[config.mk]
export PLATFORM = asap7
export DESIGN_NAME = disparity_accumulate_flat
export DESIGN_NICKNAME = d
export VERILOG_FILES = /design/src/rtl/disparity_accumulate_if.sv /design/src/rtl/disparity_accumulate.sv /design/src/flat_wrapper.sv
export SDC_FILE = /design/constraint.sdc
export NUM_CORES = 1
export LEC_CHECK = 0
export ABC_AREA = 1
export BUFFER_PORTS_ARGS = -buffer_cell BUFx2_ASAP7_75t_R
export CORE_MARGIN = 2
export CORE_UTILIZATION = 63
export CORNER = BC
export CTS_BUF_LIST = BUFx4_ASAP7_75t_R BUFx8_ASAP7_75t_R
export DETAILED_ROUTE_END_ITERATION = 7
export PLACE_DENSITY_LB_ADDON = 0.2
export SLEW_MARGIN = 20
export SYNTH_ARGS = -nofsm -noshare
export SYNTH_HDL_FRONTEND = slang
export SYNTH_SLANG_ARGS = --single-unit
[constraint.sdc]
# times in ps, capacitances in fF
create_clock -name clock -period 410 [get_ports clock]
set_clock_uncertainty 5 [all_clocks]
set_input_delay 41 -clock clock [delete_from_list [all_inputs] [get_ports clock]]
set_output_delay 41 -clock clock [all_outputs]
set_load 2 [all_outputs]
[src/rtl/disparity_accumulate_if.sv]
// Bundle of the streaming signals around disparity_accumulate.
//
// Handshake semantics (both channels): a transfer happens on a rising clock
// edge where valid && ready are both high. A producer holding valid must keep
// its payload stable until that edge; ready may depend combinationally on the
// consumer's state and on the opposite channel's ready, never on valid.
//
// Signals:
//   frame_start    upstream -> block, one-cycle pulse, drops partial pixel
//   in_valid       upstream -> block, group winner present
//   in_ready       block -> upstream, beat accepted when in_valid && in_ready
//   in_disparity   upstream -> block, disparity of group winner
//   in_window_sum  upstream -> block, window sum of group winner
//   out_valid      block -> downstream, result held in output register
//   out_ready      downstream -> block, result consumed when out_valid && out_ready
//   out_disparity  block -> downstream, disparity with minimum window sum
//   out_window_sum block -> downstream, that minimum window sum
//   out_confident  block -> downstream, runner-up margin >= threshold
interface disparity_accumulate_if #(
  parameter int DISP_W = 6,
  parameter int WS_W   = 14
);
  logic              frame_start;
  logic              in_valid;
  logic              in_ready;
  logic [DISP_W-1:0] in_disparity;
  logic [WS_W-1:0]   in_window_sum;
  logic              out_valid;
  logic              out_ready;
  logic [DISP_W-1:0] out_disparity;
  logic [WS_W-1:0]   out_window_sum;
  logic              out_confident;

  // Driver side: the upstream comparator tree plus the downstream consumer.
  modport master (
    output frame_start, in_valid, in_disparity, in_window_sum, out_ready,
    input  in_ready, out_valid, out_disparity, out_window_sum, out_confident
  );

  // Accumulator side.
  modport slave (
    input  frame_start, in_valid, in_disparity, in_window_sum, out_ready,
    output in_ready, out_valid, out_disparity, out_window_sum, out_confident
  );
endinterface

[src/rtl/disparity_accumulate.sv]
// Streaming per-pixel disparity accumulator.
//
// Takes NUM_GROUPS group winners per pixel, tracks the smallest window sum
// (earliest wins ties) and the runner-up, and presents the pixel result in a
// one-entry output register with valid/ready backpressure.
//
// Ports:
//   clock  single clock, rising edge
//   reset  synchronous, active-high
//   bus    disparity_accumulate_if.slave (input beats, frame_start, output result)
module disparity_accumulate #(
  parameter int unsigned     NUM_GROUPS  = 16,
  parameter int unsigned     WS_W        = 14,
  parameter int unsigned     DISP_W      = 6,
  parameter logic [WS_W-1:0] CONF_THRESH = WS_W'(64)
) (
  input logic                    clock,
  input logic                    reset,
  disparity_accumulate_if.slave  bus
);

  localparam int unsigned     CNT_W = (NUM_GROUPS > 1) ? $clog2(NUM_GROUPS) : 1;
  localparam logic [CNT_W-1:0] LAST_GRP = CNT_W'(NUM_GROUPS - 1);
  localparam logic [WS_W-1:0]  WS_ONES  = '1;

  // Accumulator state
  logic [CNT_W-1:0]  grp_cnt;
  logic [WS_W-1:0]   best_ws;
  logic [DISP_W-1:0] best_disp;
  logic [WS_W-1:0]   second_ws;

  // Output register
  logic              out_valid_q;
  logic [DISP_W-1:0] out_disp_q;
  logic [WS_W-1:0]   out_ws_q;
  logic              out_conf_q;

  // Combinational next values
  logic              in_ready_c;
  logic              accept;
  logic [CNT_W-1:0]  eff_cnt;
  logic              first_beat;
  logic              last_beat;
  logic [WS_W-1:0]   nxt_best_ws;
  logic [DISP_W-1:0] nxt_best_disp;
  logic [WS_W-1:0]   nxt_second_ws;
  logic [WS_W-1:0]   margin;
  logic              nxt_conf;

  always_comb begin
    // Stall only while a result is stuck in the output register.
    in_ready_c    = !reset && !(out_valid_q && !bus.out_ready);
    accept        = bus.in_valid && in_ready_c;
    // A frame_start beat is treated as the first group of a fresh pixel.
    eff_cnt       = bus.frame_start ? '0 : grp_cnt;
    first_beat    = (eff_cnt == '0);
    last_beat     = (eff_cnt == LAST_GRP);

    nxt_best_ws   = best_ws;
    nxt_best_disp = best_disp;
    nxt_second_ws = second_ws;
    if (first_beat) begin
      nxt_best_ws   = bus.in_window_sum;
      nxt_best_disp = bus.in_disparity;
      nxt_second_ws = WS_ONES;
    end else if (bus.in_window_sum < best_ws) begin
      nxt_second_ws = best_ws;
      nxt_best_ws   = bus.in_window_sum;
      nxt_best_disp = bus.in_disparity;
    end else if (bus.in_window_sum < second_ws) begin
      nxt_second_ws = bus.in_window_sum;
    end

    // second >= best always holds, so the subtract cannot wrap.
    margin   = nxt_second_ws - nxt_best_ws;
    nxt_conf = (margin >= CONF_THRESH);
  end

  always_ff @(posedge clock) begin
    if (reset) begin
      grp_cnt     <= '0;
      best_ws     <= WS_ONES;
      best_disp   <= '0;
      second_ws   <= WS_ONES;
      out_valid_q <= 1'b0;
      out_disp_q  <= '0;
      out_ws_q    <= '0;
      out_conf_q  <= 1'b0;
    end else begin
      if (accept) begin
        grp_cnt   <= last_beat ? '0 : eff_cnt + CNT_W'(1);
        best_ws   <= nxt_best_ws;
        best_disp <= nxt_best_disp;
        second_ws <= nxt_second_ws;
      end else if (bus.frame_start) begin
        grp_cnt <= '0;
      end

      // A final beat wins over a simultaneous consume.
      if (accept && last_beat) begin
        out_valid_q <= 1'b1;
        out_disp_q  <= nxt_best_disp;
        out_ws_q    <= nxt_best_ws;
        out_conf_q  <= nxt_conf;
      end else if (bus.out_ready) begin
        out_valid_q <= 1'b0;
      end
    end
  end

  assign bus.in_ready       = in_ready_c;
  assign bus.out_valid      = out_valid_q;
  assign bus.out_disparity  = out_disp_q;
  assign bus.out_window_sum = out_ws_q;
  assign bus.out_confident  = out_conf_q;

endmodule

[src/flat_wrapper.sv]
// flat-port wrapper written by rule: the top's interface ports become plain ports
module disparity_accumulate_flat 
#(
  parameter int unsigned     NUM_GROUPS  = 16,
  parameter int unsigned     WS_W        = 14,
  parameter int unsigned     DISP_W      = 6,
  parameter logic [WS_W-1:0] CONF_THRESH = WS_W'(64)
)
  (clock, reset, bus_frame_start, bus_in_valid, bus_in_disparity, bus_in_window_sum, bus_out_ready, bus_in_ready, bus_out_valid, bus_out_disparity, bus_out_window_sum, bus_out_confident);
  disparity_accumulate_if #(.DISP_W(DISP_W), .WS_W(WS_W)) bus_i ();
  input logic clock;
  input logic reset;
  input wire logic [$bits(bus_i.frame_start)-1:0] bus_frame_start;
  input wire logic [$bits(bus_i.in_valid)-1:0] bus_in_valid;
  input wire logic [$bits(bus_i.in_disparity)-1:0] bus_in_disparity;
  input wire logic [$bits(bus_i.in_window_sum)-1:0] bus_in_window_sum;
  input wire logic [$bits(bus_i.out_ready)-1:0] bus_out_ready;
  output wire logic [$bits(bus_i.in_ready)-1:0] bus_in_ready;
  output wire logic [$bits(bus_i.out_valid)-1:0] bus_out_valid;
  output wire logic [$bits(bus_i.out_disparity)-1:0] bus_out_disparity;
  output wire logic [$bits(bus_i.out_window_sum)-1:0] bus_out_window_sum;
  output wire logic [$bits(bus_i.out_confident)-1:0] bus_out_confident;
  assign bus_i.frame_start = bus_frame_start;
  assign bus_i.in_valid = bus_in_valid;
  assign bus_i.in_disparity = bus_in_disparity;
  assign bus_i.in_window_sum = bus_in_window_sum;
  assign bus_i.out_ready = bus_out_ready;
  assign bus_in_ready = bus_i.in_ready;
  assign bus_out_valid = bus_i.out_valid;
  assign bus_out_disparity = bus_i.out_disparity;
  assign bus_out_window_sum = bus_i.out_window_sum;
  assign bus_out_confident = bus_i.out_confident;
  disparity_accumulate #(.NUM_GROUPS(NUM_GROUPS), .WS_W(WS_W), .DISP_W(DISP_W), .CONF_THRESH(CONF_THRESH)) u_core (.clock(clock), .reset(reset), .bus(bus_i));
endmodule
==> results.py, run 1 <==
metrics = {
    "pwr": {
        "p_seq_share_pct": 40.1,
        "internal_power_w": 0.000365,
        "switching_power_w": 0.000233,
        "p_clk_share_pct": 27.5,
        "total_power_w": 0.000598,
        "p_per_area_nw_per_um2": 6770,
        "p_leak_nw": 57.4,
        "swShare_pct": 38.9,
        "ir_drop_v": 0.00319,
        "p_comb_share_pct": 32.4,
    },
    "finish": {
        "layout-drive-gt1-share_pct": 23.8,
        "final_cell_mix": "NAND2x1, INVx1, AOI21x1, NOR2x1, OAI21x1",
        "mostFrequentLayoutCell": "NAND2x1",
        "diodes": 0,
        "final_nets": 786,
        "nFillCells": 670,
        "syn_to_final_growth_pct": 6.24,
    },
    "floorplan": {
        "dieArea_um2": 240,
        "core_area_um2": 126,
        "rows": 41,
        "fp.dieW_um": 15.5,
        "die_h_um": 15.5,
        "io_pins": 48,
        "initial_core_util_pct": 66.0,
    },
    "timing": {
        "post-route-period-util_pct": 97.0,
        "fin_ws_ps": 12.2,
        "fin_tns_setup_ps": 0,
        "finalHoldViolCount": 0,
        "hold_slack_ps": 9.36,
        "tightest_slew_ps": 127,
        "max_slew_margin_pct": 60.4,
        "rsz0062_at_grt": "false",
        "min_period_ps": 398,
        "drv_slew": 0,
        "fmax_ghz": 2.51,
        "finalSetupViolCount": 0,
    },
    "logic_synthesis": {
        "synth_warnings": 1,
        "synth_cell_types": 30,
        "ys_seq_area_share_pct": 21.0,
        "syn_inst": 731,
        "syn_area_um2": 83.2,
        "syn_nets": 756,
        "synth_seq_cells": 60,
        "synth.avg_cell_area_um2": 0.114,
    },
    "global_routing": {
        "grt_pass1_wl_mm": 2.79,
        "grt_max_degree": 27,
        "track_usage_pct": 8.88,
        "globalRouteOverflowTotal": 0,
        "grt_pass1_vias": 5639,
    },
    "worst_setup_path": {
        "cp-start-kind": "register",
        "arrival_ps": 433,
        "cp_slowest_stage_delay_ps": 59,
        "path_class": "reg2reg",
        "cp_slowest_cell": "DFFHQNx1",
        "required_ps": 445,
        "cp-end-kind": "register",
        "worstPathCellList": "XNOR2x1 > NOR2x2 > NAND2x2 > INVx1 > AOI21x1 > OAI21x1 > BUFx6f > AO21x1 > NAND2x1 > XOR2x2 > NAND2x1 > NOR2x1 > NAND2x1 > NOR2x1 > INVx1 > AOI21x1 > OAI21x1 > NOR3x1 > AOI21x1",
        "worstPathMaxFanout": 24,
    },
    "detailed_routing": {
        "drtPass1Iterations": 4,
        "routed_via_density": 7.04,
        "final_antenna_net_count": 0,
        "wl_mm": 1.75,
        "route.vias.total": 5973,
        "drt_iter0_drc": 71,
        "route.detailed.wl_per_inst_um": 2.06,
        "drc_errors": 0,
    },
    "place": {
        "place_ws_ps": 1.31,
        "gp_congestion": 0.632,
        "io_buffers": 47,
        "place_hpwl_mm": 1.40,
    },
    "status": {
        "status": "complete, no violations",
    },
    "cts": {
        "cts.sinks": 60,
        "clk_pin_slew_ps": 17,
        "post_cts_resized": 0,
        "clk_path_buf_depth": 2,
        "clk_latency_ps": 48,
        "cts_tree": "done",
        "cts_made_buffers": 9,
        "root_buffer": "BUFx4",
        "h-tree-depth": 3,
    },
    "worst_hold_path": {
        "hold_class": "in2reg",
    },
    "run": {
        "maxCapViolCount": 0,
    },
}
==> worst max-delay path, delay by kind of cell (launching register included) <==
kind            cells  cell delay (ps)
simple gates        8              132
flops               1               59
xor+xnor            2               58
compound gates      6               79
buf+inv             3               48
==> power groups by stage <==
stage	Sequential, W	Clock (W)	Combinational [W]
floorplan	0.000242	0	0.000180
global placement	0.000248	0	0.000190
detailed placement	0.000248	0	0.000192
CTS	0.000240	0.000165	0.000193
global route	0.000241	0.000173	0.000201
finish	0.000240	0.000164	0.000194
==> registers in the layout, summed over array words and instances (netlist names) <==
register	cells
u_core.bus.out_confident	1
u_core.bus.out_disparity	6
u_core.grp_cnt	4
u_core.bus.out_window_sum	14
u_core.best_ws	14
u_core.best_disp	6
u_core.second_ws	14
u_core.bus.out_valid	1
==> logic make-up (layout without fill, tap and decap cells) <==
logic type      count (synthesis)  in the layout  share of synthesized area (%)
flops                          60             60                           21.0
simple gates                  243            243                           26.9
xor+xnor                       51             51                           9.97
compound gates                229            229                           31.4
fa+ha+maj                       3              3                          0.473
buf+inv                       145            180                           10.1
==> layout make-up <==
type,instances,area [um2],share of cell area [%]
Clock buffer,9,0.919,1.04
Clock inverter,7,0.627,0.709
Inverter,96,4.26,4.82
Multi-Input combinational cell,526,57.3,64.8
Sequential cell,60,17.5,19.8
Tap cell,82,2.39,2.70
Timing Repair Buffer,68,5.44,6.15
==> layer usage <==
metal  share of wire, %  up-vias  wire length, um  GRT usage (%)
M1                    -     2382                -              -
M2                   35     3199              607           19.1
M3                   52      330              912           19.2
M4                  9.3       58              163           2.04
M5                  3.4        2               60           2.27
M6                    0        2                0              0
M7                 0.23        -                4          0.189
==> synth_stat cells <==
| master | n | area share, % |
|---|---|---|
| NOR2x2 | 4 | 0.70 |
| NOR2x1 | 73 | 7.7 |
| BUFx3 | 12 | 1.3 |
| OR2x2 | 1 | 0.11 |
| BUFx2 | 29 | 2.5 |
| OAI22x1 | 6 | 1.1 |
| BUFx4f | 5 | 0.70 |
| MAJx2 | 3 | 0.47 |
| OA211x2 | 3 | 0.42 |
| OAI21x1 | 71 | 10 |
| AOI22x1 | 18 | 3.2 |
| BUFx6f | 3 | 0.53 |
| NAND3x1 | 6 | 1.2 |
| AO21x1 | 32 | 3.4 |
| DFFHQNx1 | 60 | 21 |
| OA21x2 | 22 | 2.7 |
| AND3x1 | 11 | 1.2 |
| OR3x1 | 1 | 0.11 |
| NOR3x1 | 5 | 0.96 |
| INVx2 | 4 | 0.28 |
| XNOR2x2 | 16 | 3.1 |
| XOR2x2 | 27 | 5.2 |
| XNOR2x1 | 7 | 1.5 |
| XOR2x1 | 1 | 0.21 |
| AND2x2 | 16 | 1.7 |
| OR4x1 | 1 | 0.12 |
| INVx1 | 92 | 4.8 |
| AOI21x1 | 77 | 11 |
| NAND2x1 | 123 | 13 |
| NAND2x2 | 2 | 0.35 |
==> final timing paths <==
check	start	end	slack [ps]	depth (start not counted)
setup / recovery	u_core.best_ws[13]$_SDFFE_PP1P_	u_core.bus.out_confident$_SDFFE_PP0P_	12	19
hold / removal	bus_out_ready	u_core.bus.out_valid$_SDFFE_PP0P_	9	3
setup reg to reg	u_core.best_ws[13]$_SDFFE_PP1P_	u_core.bus.out_confident$_SDFFE_PP0P_	12	19
hold reg to reg	u_core.best_disp[2]$_SDFFE_PP0P_	u_core.best_disp[2]$_SDFFE_PP0P_	31	1
==> through the flow <==
step | utilization [%] | std cells | area (um2)
final | 70.1 | 848 | 88.4
after global routing | 70.1 | 848 | 88.4
after CTS | 69.8 | 845 | 88.1
after detailed placement | 68.6 | 829 | 86.5
after global placement | 68.6 | 829 | 86.5
after floorplan | - | 731 | 83.2
==> repair_timing <==
action / CTS / global route
hold buffers: 0 / 0
setup endpoints to repair: 0 / 1
setup buffers: 0 / 3
(Power assumes the default switching activity.)
==> run 2: changes to the inputs <==
--- a/config.mk
+++ b/config.mk
@@ -8,10 +8,11 @@
 export ABC_AREA = 1
 export BUFFER_PORTS_ARGS = -buffer_cell BUFx2_ASAP7_75t_R
 export CORE_MARGIN = 2
-export CORE_UTILIZATION = 63
+export CORE_UTILIZATION = 57
 export CORNER = BC
 export CTS_BUF_LIST = BUFx4_ASAP7_75t_R BUFx8_ASAP7_75t_R
 export DETAILED_ROUTE_END_ITERATION = 7
+export GPL_ROUTABILITY_DRIVEN = 0
 export PLACE_DENSITY_LB_ADDON = 0.2
 export SLEW_MARGIN = 20
 export SYNTH_ARGS = -nofsm -noshare
==> constraint.sdc (replaced) <==
# times in ps, capacitances in fF
create_clock -name clock -period 365 [get_ports clock]
set_clock_uncertainty 5 [all_clocks]
set_input_delay 36.5 -clock clock [delete_from_list [all_inputs] [get_ports clock]]
set_output_delay 36.5 -clock clock [all_outputs]
set_load 2 [all_outputs]
==> run 2 against run 1 <==
Compared with the run above: critical path depth is 2 higher; register-to-register slack got worse by 2 ps; worst hold slack lost 2.6 ps; power rose by 20%; via count is 7.5% higher; routed wire length increased by 4.8%; die area increased by 7.8%; largest cell class unchanged.
==> results.py, run 2 (same netlist as run 1, synthesis figures left out) <==
metrics = {
    "floorplan": {
        "core_area_um2": 142,
        "dieArea_um2": 259,
        "initial_core_util_pct": 58.4,
        "fp.dieW_um": 16.1,
        "die_h_um": 16.1,
        "io_pins": 48,
        "rows": 44,
    },
    "pwr": {
        "p_per_area_nw_per_um2": 7360,
        "ir_drop_v": 0.00230,
        "total_power_w": 0.000718,
        "p_leak_nw": 67.2,
    },
    "worst_setup_path": {
        "crit_buf_inv": 5,
        "cp-end-kind": "register",
        "critPathTopFamily": "simple AND/OR/NAND/NOR gates",
        "required_ps": 399,
        "cpMostUsedCell": "NAND2x1",
        "crit_cells": 21,
        "r2r_cells": 21,
        "cp_slowest_stage_delay_ps": 52,
        "cp_slowest_cell": "DFFHQNx2",
        "worstPathMaxFanout": 6,
        "arrival_ps": 389,
        "path_class": "reg2reg",
        "cp-start-kind": "register",
        "worstPathCellList": "INVx2 > NAND2x1 > NAND2x1 > NOR2x1 > NAND2x1 > NOR2x2 > BUFx3 > AOI21x1 > BUFx3 > OAI21x1 > NAND2x2 > INVx1 > NAND2x1 > AOI21x1 > INVx1 > OAI21x1 > OAI21x1 > NAND2x1 > XOR2x2 > NOR3x1 > AOI21x1",
    },
    "global_routing": {
        "grt_pass1_vias": 5978,
        "track_usage_pct": 8.73,
        "grt_pass1_wl_mm": 2.97,
        "grt_max_degree": 27,
        "globalRouteOverflowTotal": 0,
    },
    "place": {
        "place_ws_ps": -6.98,
        "io_buffers": 47,
        "place_hpwl_mm": 1.49,
        "placed_cell_area_um2": 93.7,
    },
    "finish": {
        "diodes": 0,
        "multi_input_area_um2": 58.0,
        "final_area_um2": 97.6,
        "syn_to_final_growth_pct": 17.3,
        "final_util_pct": 68.5,
        "final_nets": 873,
        "layout-drive-gt1-share_pct": 33.5,
        "nFillCells": 735,
        "mostFrequentLayoutCell": "NAND2x1",
        "seqCellArea_um2": 17.6,
        "final_cell_mix": "NAND2x1, BUFx3, INVx1, AOI21x1, OAI21x1",
    },
    "timing": {
        "max_slew_margin_pct": 58.3,
        "fin_ws_ps": 10.4,
        "tightest_slew_ps": 133,
        "rsz0062_at_grt": "true",
        "finalHoldViolCount": 0,
        "finalSetupViolCount": 0,
        "fmax_ghz": 2.82,
        "hold_slack_ps": 6.73,
        "drv_slew": 0,
        "post-route-period-util_pct": 97.2,
        "min_period_ps": 355,
    },
    "worst_hold_path": {
        "hold_path_depth": 3,
        "hold_class": "in2reg",
    },
    "detailed_routing": {
        "drc_errors": 0,
        "m4_length_um": 170,
        "m3_length_um": 935,
        "drtPass1Iterations": 4,
        "routed_via_density": 6.83,
        "route.vias.total": 6419,
        "route.detailed.wl_per_inst_um": 1.95,
        "drt_iter0_drc": 125,
        "wl_mm": 1.83,
        "final_antenna_net_count": 0,
        "wl_m2_um": 670,
    },
    "cts": {
        "clk_path_buf_depth": 2,
        "root_buffer": "BUFx4",
        "clk_pin_slew_ps": 16,
        "cts.sinks": 60,
        "cts_tree": "done",
        "cts_made_buffers": 9,
        "clk_latency_ps": 47,
        "h-tree-depth": 3,
    },
    "status": {
        "status": "complete, no violations",
    },
    "run": {
        "maxCapViolCount": 0,
    },
}
run 2: repair_timing:
action | in CTS | in global routing
setup buffers | 2 | 11
gates cloned | 0 | 1
endpoints found under the setup margin | 1 | 1
resized for setup | 0 | 18
pin swaps | 1 | 16
endpoints found under the hold margin | 0 | 0
hold buffers | 0 | 0
run 2: worst paths after layout:
check / endpoint / slack [ps] / from
setup / recovery: u_core.bus.out_confident$_SDFFE_PP0P_ / 10 / u_core.best_ws[7]$_SDFFE_PP1P_
setup reg to reg: u_core.bus.out_confident$_SDFFE_PP0P_ / 10 / u_core.best_ws[7]$_SDFFE_PP1P_
hold reg to reg: u_core.best_disp[4]$_SDFFE_PP0P_ / 31 / u_core.best_disp[4]$_SDFFE_PP0P_
hold / removal: u_core.bus.out_valid$_SDFFE_PP0P_ / 7 / bus_out_ready
run 2: worst reg2reg max path: cells and delay by family, from the launching register on:
| kind | cells | stage delay, ps |
|---|---|---|
| AOI/OAI and AO/OA | 6 | 83 |
| and+or+nand+nor | 9 | 107 |
| xor gates and xnor gates | 1 | 25 |
| buffers and inverters | 5 | 75 |
| DFF | 1 | 52 |
run 2: final cells by class:
class	count	area share, %
tap	88	2.63
timing repair buffer	155	13.8
clock buffer	12	1.48
multi-input combinational	526	59.5
clock inverter	3	0.254
sequential	60	18.0
inverter	96	4.36
run 2: layer usage:
metal / up-vias / part of all wire (%) / GRT usage [%]
M2: 3471 / 37 / 19.6
M4: 52 / 9.3 / 1.92
M3: 343 / 51 / 18.4
M1: 2553 / - / -
M6: 0 / 0 / 0
M7: - / 0 / 0
M5: 0 / 3.0 / 1.95
run 2: per-stage QoR:
step	setup TNS (ps)	cells
finish	0	940
global route	-3.79	940
CTS	0	928
detailed placement	-6.98	911
global placement	-1.69	911
floorplan	0	731
run 2: report_power, final:
group	total [W]	internal (W)	switching (W)
Sequential	0.000266	0.000257	0.00000935
Combinational	0.000255	0.000107	0.000148
Clock	0.000197	0.000100	0.0000966
==> run 3: changes to the inputs <==
--- a/config.mk
+++ b/config.mk
@@ -7,7 +7,8 @@
 export LEC_CHECK = 0
 export ABC_AREA = 1
 export BUFFER_PORTS_ARGS = -buffer_cell BUFx2_ASAP7_75t_R
-export CORE_MARGIN = 2
+export CORE_ASPECT_RATIO = 0.7
+export CORE_MARGIN = 3
 export CORE_UTILIZATION = 57
 export CORNER = BC
 export CTS_BUF_LIST = BUFx4_ASAP7_75t_R BUFx8_ASAP7_75t_R
==> run 3 against run 2 <==
Compared with the run above: power grew 0.50%; first-iteration DRC count shrank 36%; global-route usage shrank 2.2 points; combinational power grew 3%; final area grew 0.78%; worst setup slack lost 1.2 ps; register-to-register slack is essentially flat; clock power shrank 2%; sequential share of layout area shrank 0.094 points; critical path type unchanged; largest cell class unchanged; highest routed layer unchanged.
==> results.py, run 3 (same netlist as run 1, synthesis figures left out) <==
metrics = {
    "status": {
        "status": "complete, no violations",
    },
    "place": {
        "place_hpwl_mm": 1.49,
        "io_buffers": 47,
        "placed_cell_area_um2": 93.8,
    },
    "detailed_routing": {
        "drt_iter0_drc": 80,
        "wl_mm": 1.84,
        "final_antenna_net_count": 0,
        "route.detailed.wl_per_inst_um": 1.96,
        "drtPass1Iterations": 4,
        "drc_errors": 0,
        "route.vias.total": 6438,
        "routed_via_density": 6.86,
    },
    "global_routing": {
        "grt_max_degree": 25,
        "globalRouteOverflowTotal": 0,
        "grt_pass1_vias": 5921,
        "grt_pass1_wl_mm": 2.84,
        "track_usage_pct": 6.58,
    },
    "timing": {
        "rsz0062_at_grt": "true",
        "min_period_ps": 356,
        "tightest_slew_ps": 142,
        "drv_slew": 0,
        "post-route-period-util_pct": 97.5,
        "finalHoldViolCount": 0,
        "fmax_ghz": 2.81,
        "finalSetupViolCount": 0,
        "max_slew_margin_pct": 55.6,
    },
    "worst_hold_path": {
        "hold_path_depth": 3,
        "hold_class": "in2reg",
        "min_to": "u_core.bus.out_valid$_SDFFE_PP0P_",
        "hp-start": "bus_out_ready",
    },
    "floorplan": {
        "initial_core_util_pct": 59.6,
        "fp.dieW_um": 20.4,
        "rows": 36,
        "die_h_um": 16.1,
        "core_area_um2": 140,
        "dieArea_um2": 329,
        "io_pins": 48,
    },
    "cts": {
        "cts_made_buffers": 9,
        "cts.sinks": 60,
        "clk_pin_slew_ps": 15,
        "clk_path_buf_depth": 2,
        "h-tree-depth": 3,
        "root_buffer": "BUFx4",
        "clk_latency_ps": 47,
        "cts_tree": "done",
    },
    "worst_setup_path": {
        "arrival_ps": 390,
        "crit_cells": 19,
        "worstPathMaxFanout": 10,
        "required_ps": 399,
        "critPathTopFamily": "simple AND/OR/NAND/NOR gates",
        "regToRegSetupSlack_ps": 9,
        "path_class": "reg2reg",
        "cp-start-kind": "register",
        "rr_startpoint": "u_core.best_ws[11]$_SDFFE_PP1P_",
        "cpMostUsedCell": "AOI21x1",
        "r2r_cells": 19,
        "cp-end-kind": "register",
        "worstPathCellList": "XNOR2x1 > NOR2x1 > NAND2x2 > INVx1 > AOI21x1 > OAI21x1 > NAND2x2 > BUFx6f > NAND2x1 > NAND2x1 > NOR2x1 > BUFx3 > BUFx3 > AOI21x1 > OAI21x1 > AOI21x1 > XOR2x2 > NOR3x1 > AOI21x1",
        "timing.rr.end": "u_core.bus.out_confident$_SDFFE_PP0P_",
        "cp_slowest_cell": "DFFHQNx2",
        "crit_buf_inv": 4,
        "cp_slowest_stage_delay_ps": 52,
    },
    "pwr": {
        "total_power_w": 0.000722,
        "ir_drop_v": 0.00287,
        "p_leak_nw": 68.4,
        "p_per_area_nw_per_um2": 7340,
    },
    "finish": {
        "final_nets": 886,
        "final_cell_mix": "NAND2x1, BUFx3, INVx1, AOI21x1",
        "mostFrequentLayoutCell": "NAND2x1",
        "diodes": 0,
        "layout-drive-gt1-share_pct": 34.4,
        "syn_to_final_growth_pct": 18.2,
        "final_area_um2": 98.3,
    },
    "run": {
        "maxCapViolCount": 0,
    },
}
## run 3: changes by cell type in the layout (fill, tap and decap cells not counted), moves of 2 or more
cell,previous run,this run
NAND2x1,113,117
BUFx3,98,104
INVx2,4,6
DFFHQNx2,4,7
DFFHQNx1,56,53
BUFx6f,8,16
NAND2x2,12,8
## run 3: power breakdown
group	total, W	switching, W	internal [W]
Sequential	0.000267	0.00000962	0.000257
Combinational	0.000262	0.000148	0.000114
Clock	0.000193	0.0000986	0.0000942
## run 3: worst max path at each step
stage / startpoint / to
CTS: u_core.best_ws[11]$_SDFFE_PP1P_ / u_core.bus.out_confident$_SDFFE_PP0P_
global route: u_core.best_ws[11]$_SDFFE_PP1P_ / u_core.bus.out_confident$_SDFFE_PP0P_
floorplan: u_core.best_ws[13]$_SDFFE_PP1P_ / u_core.bus.out_confident$_SDFFE_PP0P_
detailed placement: bus_in_window_sum[12] / u_core.bus.out_confident$_SDFFE_PP0P_
global placement: bus_in_window_sum[12] / u_core.bus.out_confident$_SDFFE_PP0P_
finish: u_core.best_ws[11]$_SDFFE_PP1P_ / u_core.bus.out_confident$_SDFFE_PP0P_
## run 3: through the flow
step / setup TNS [ps] / setup WS, ps / util [%] / std cells / hold WS [ps]
2_1_floorplan: 0 / 0.0684 / - / 731 / 30.1
3_5_place_dp: -7.14 / -7.14 / 67.2 / 896 / 31.0
6_report: 0 / 9.12 / 70.4 / 938 / 6.73
4_1_cts: 0 / 2.23 / 68.4 / 912 / 5.76
3_3_place_gp: -2.96 / -2.96 / 67.2 / 896 / 30.8
5_1_grt: -7.26 / -7.26 / 70.4 / 938 / 4.06
## run 3: timing repair
action,CTS,global route
endpoints found under the setup margin,1,1
hold buffers,0,0
cloned,0,1
pin swaps,0,29
resized for setup,2,16
setup buffers,0,25
## run 3: final cells by class
class                           instances  area, um2
Clock buffer                           12       1.37
Fill cell                             752       41.3
Multi-Input combinational cell        526       57.7
Tap cell                               72       2.10
Clock inverter                          4      0.277
Timing Repair Buffer                  168       15.0
Inverter                               96       4.29
Sequential cell                        60       17.6
## run 3: routing by layer
layer  global-route usage (%)  part of all wire [%]  wire (um)
M7                          0                     0          0
M6                          0                     0          0
M5                       1.99                   4.2         78
M4                       2.10                   9.3        171
M3                       13.1                    49        894
M2                       14.6                    38        693
## run 3: tightest hold or removal path: cells and delay by family
family	cells	cell delay (ps)
simple gates	1	7
buf+inv	1	10
compound gates	1	16
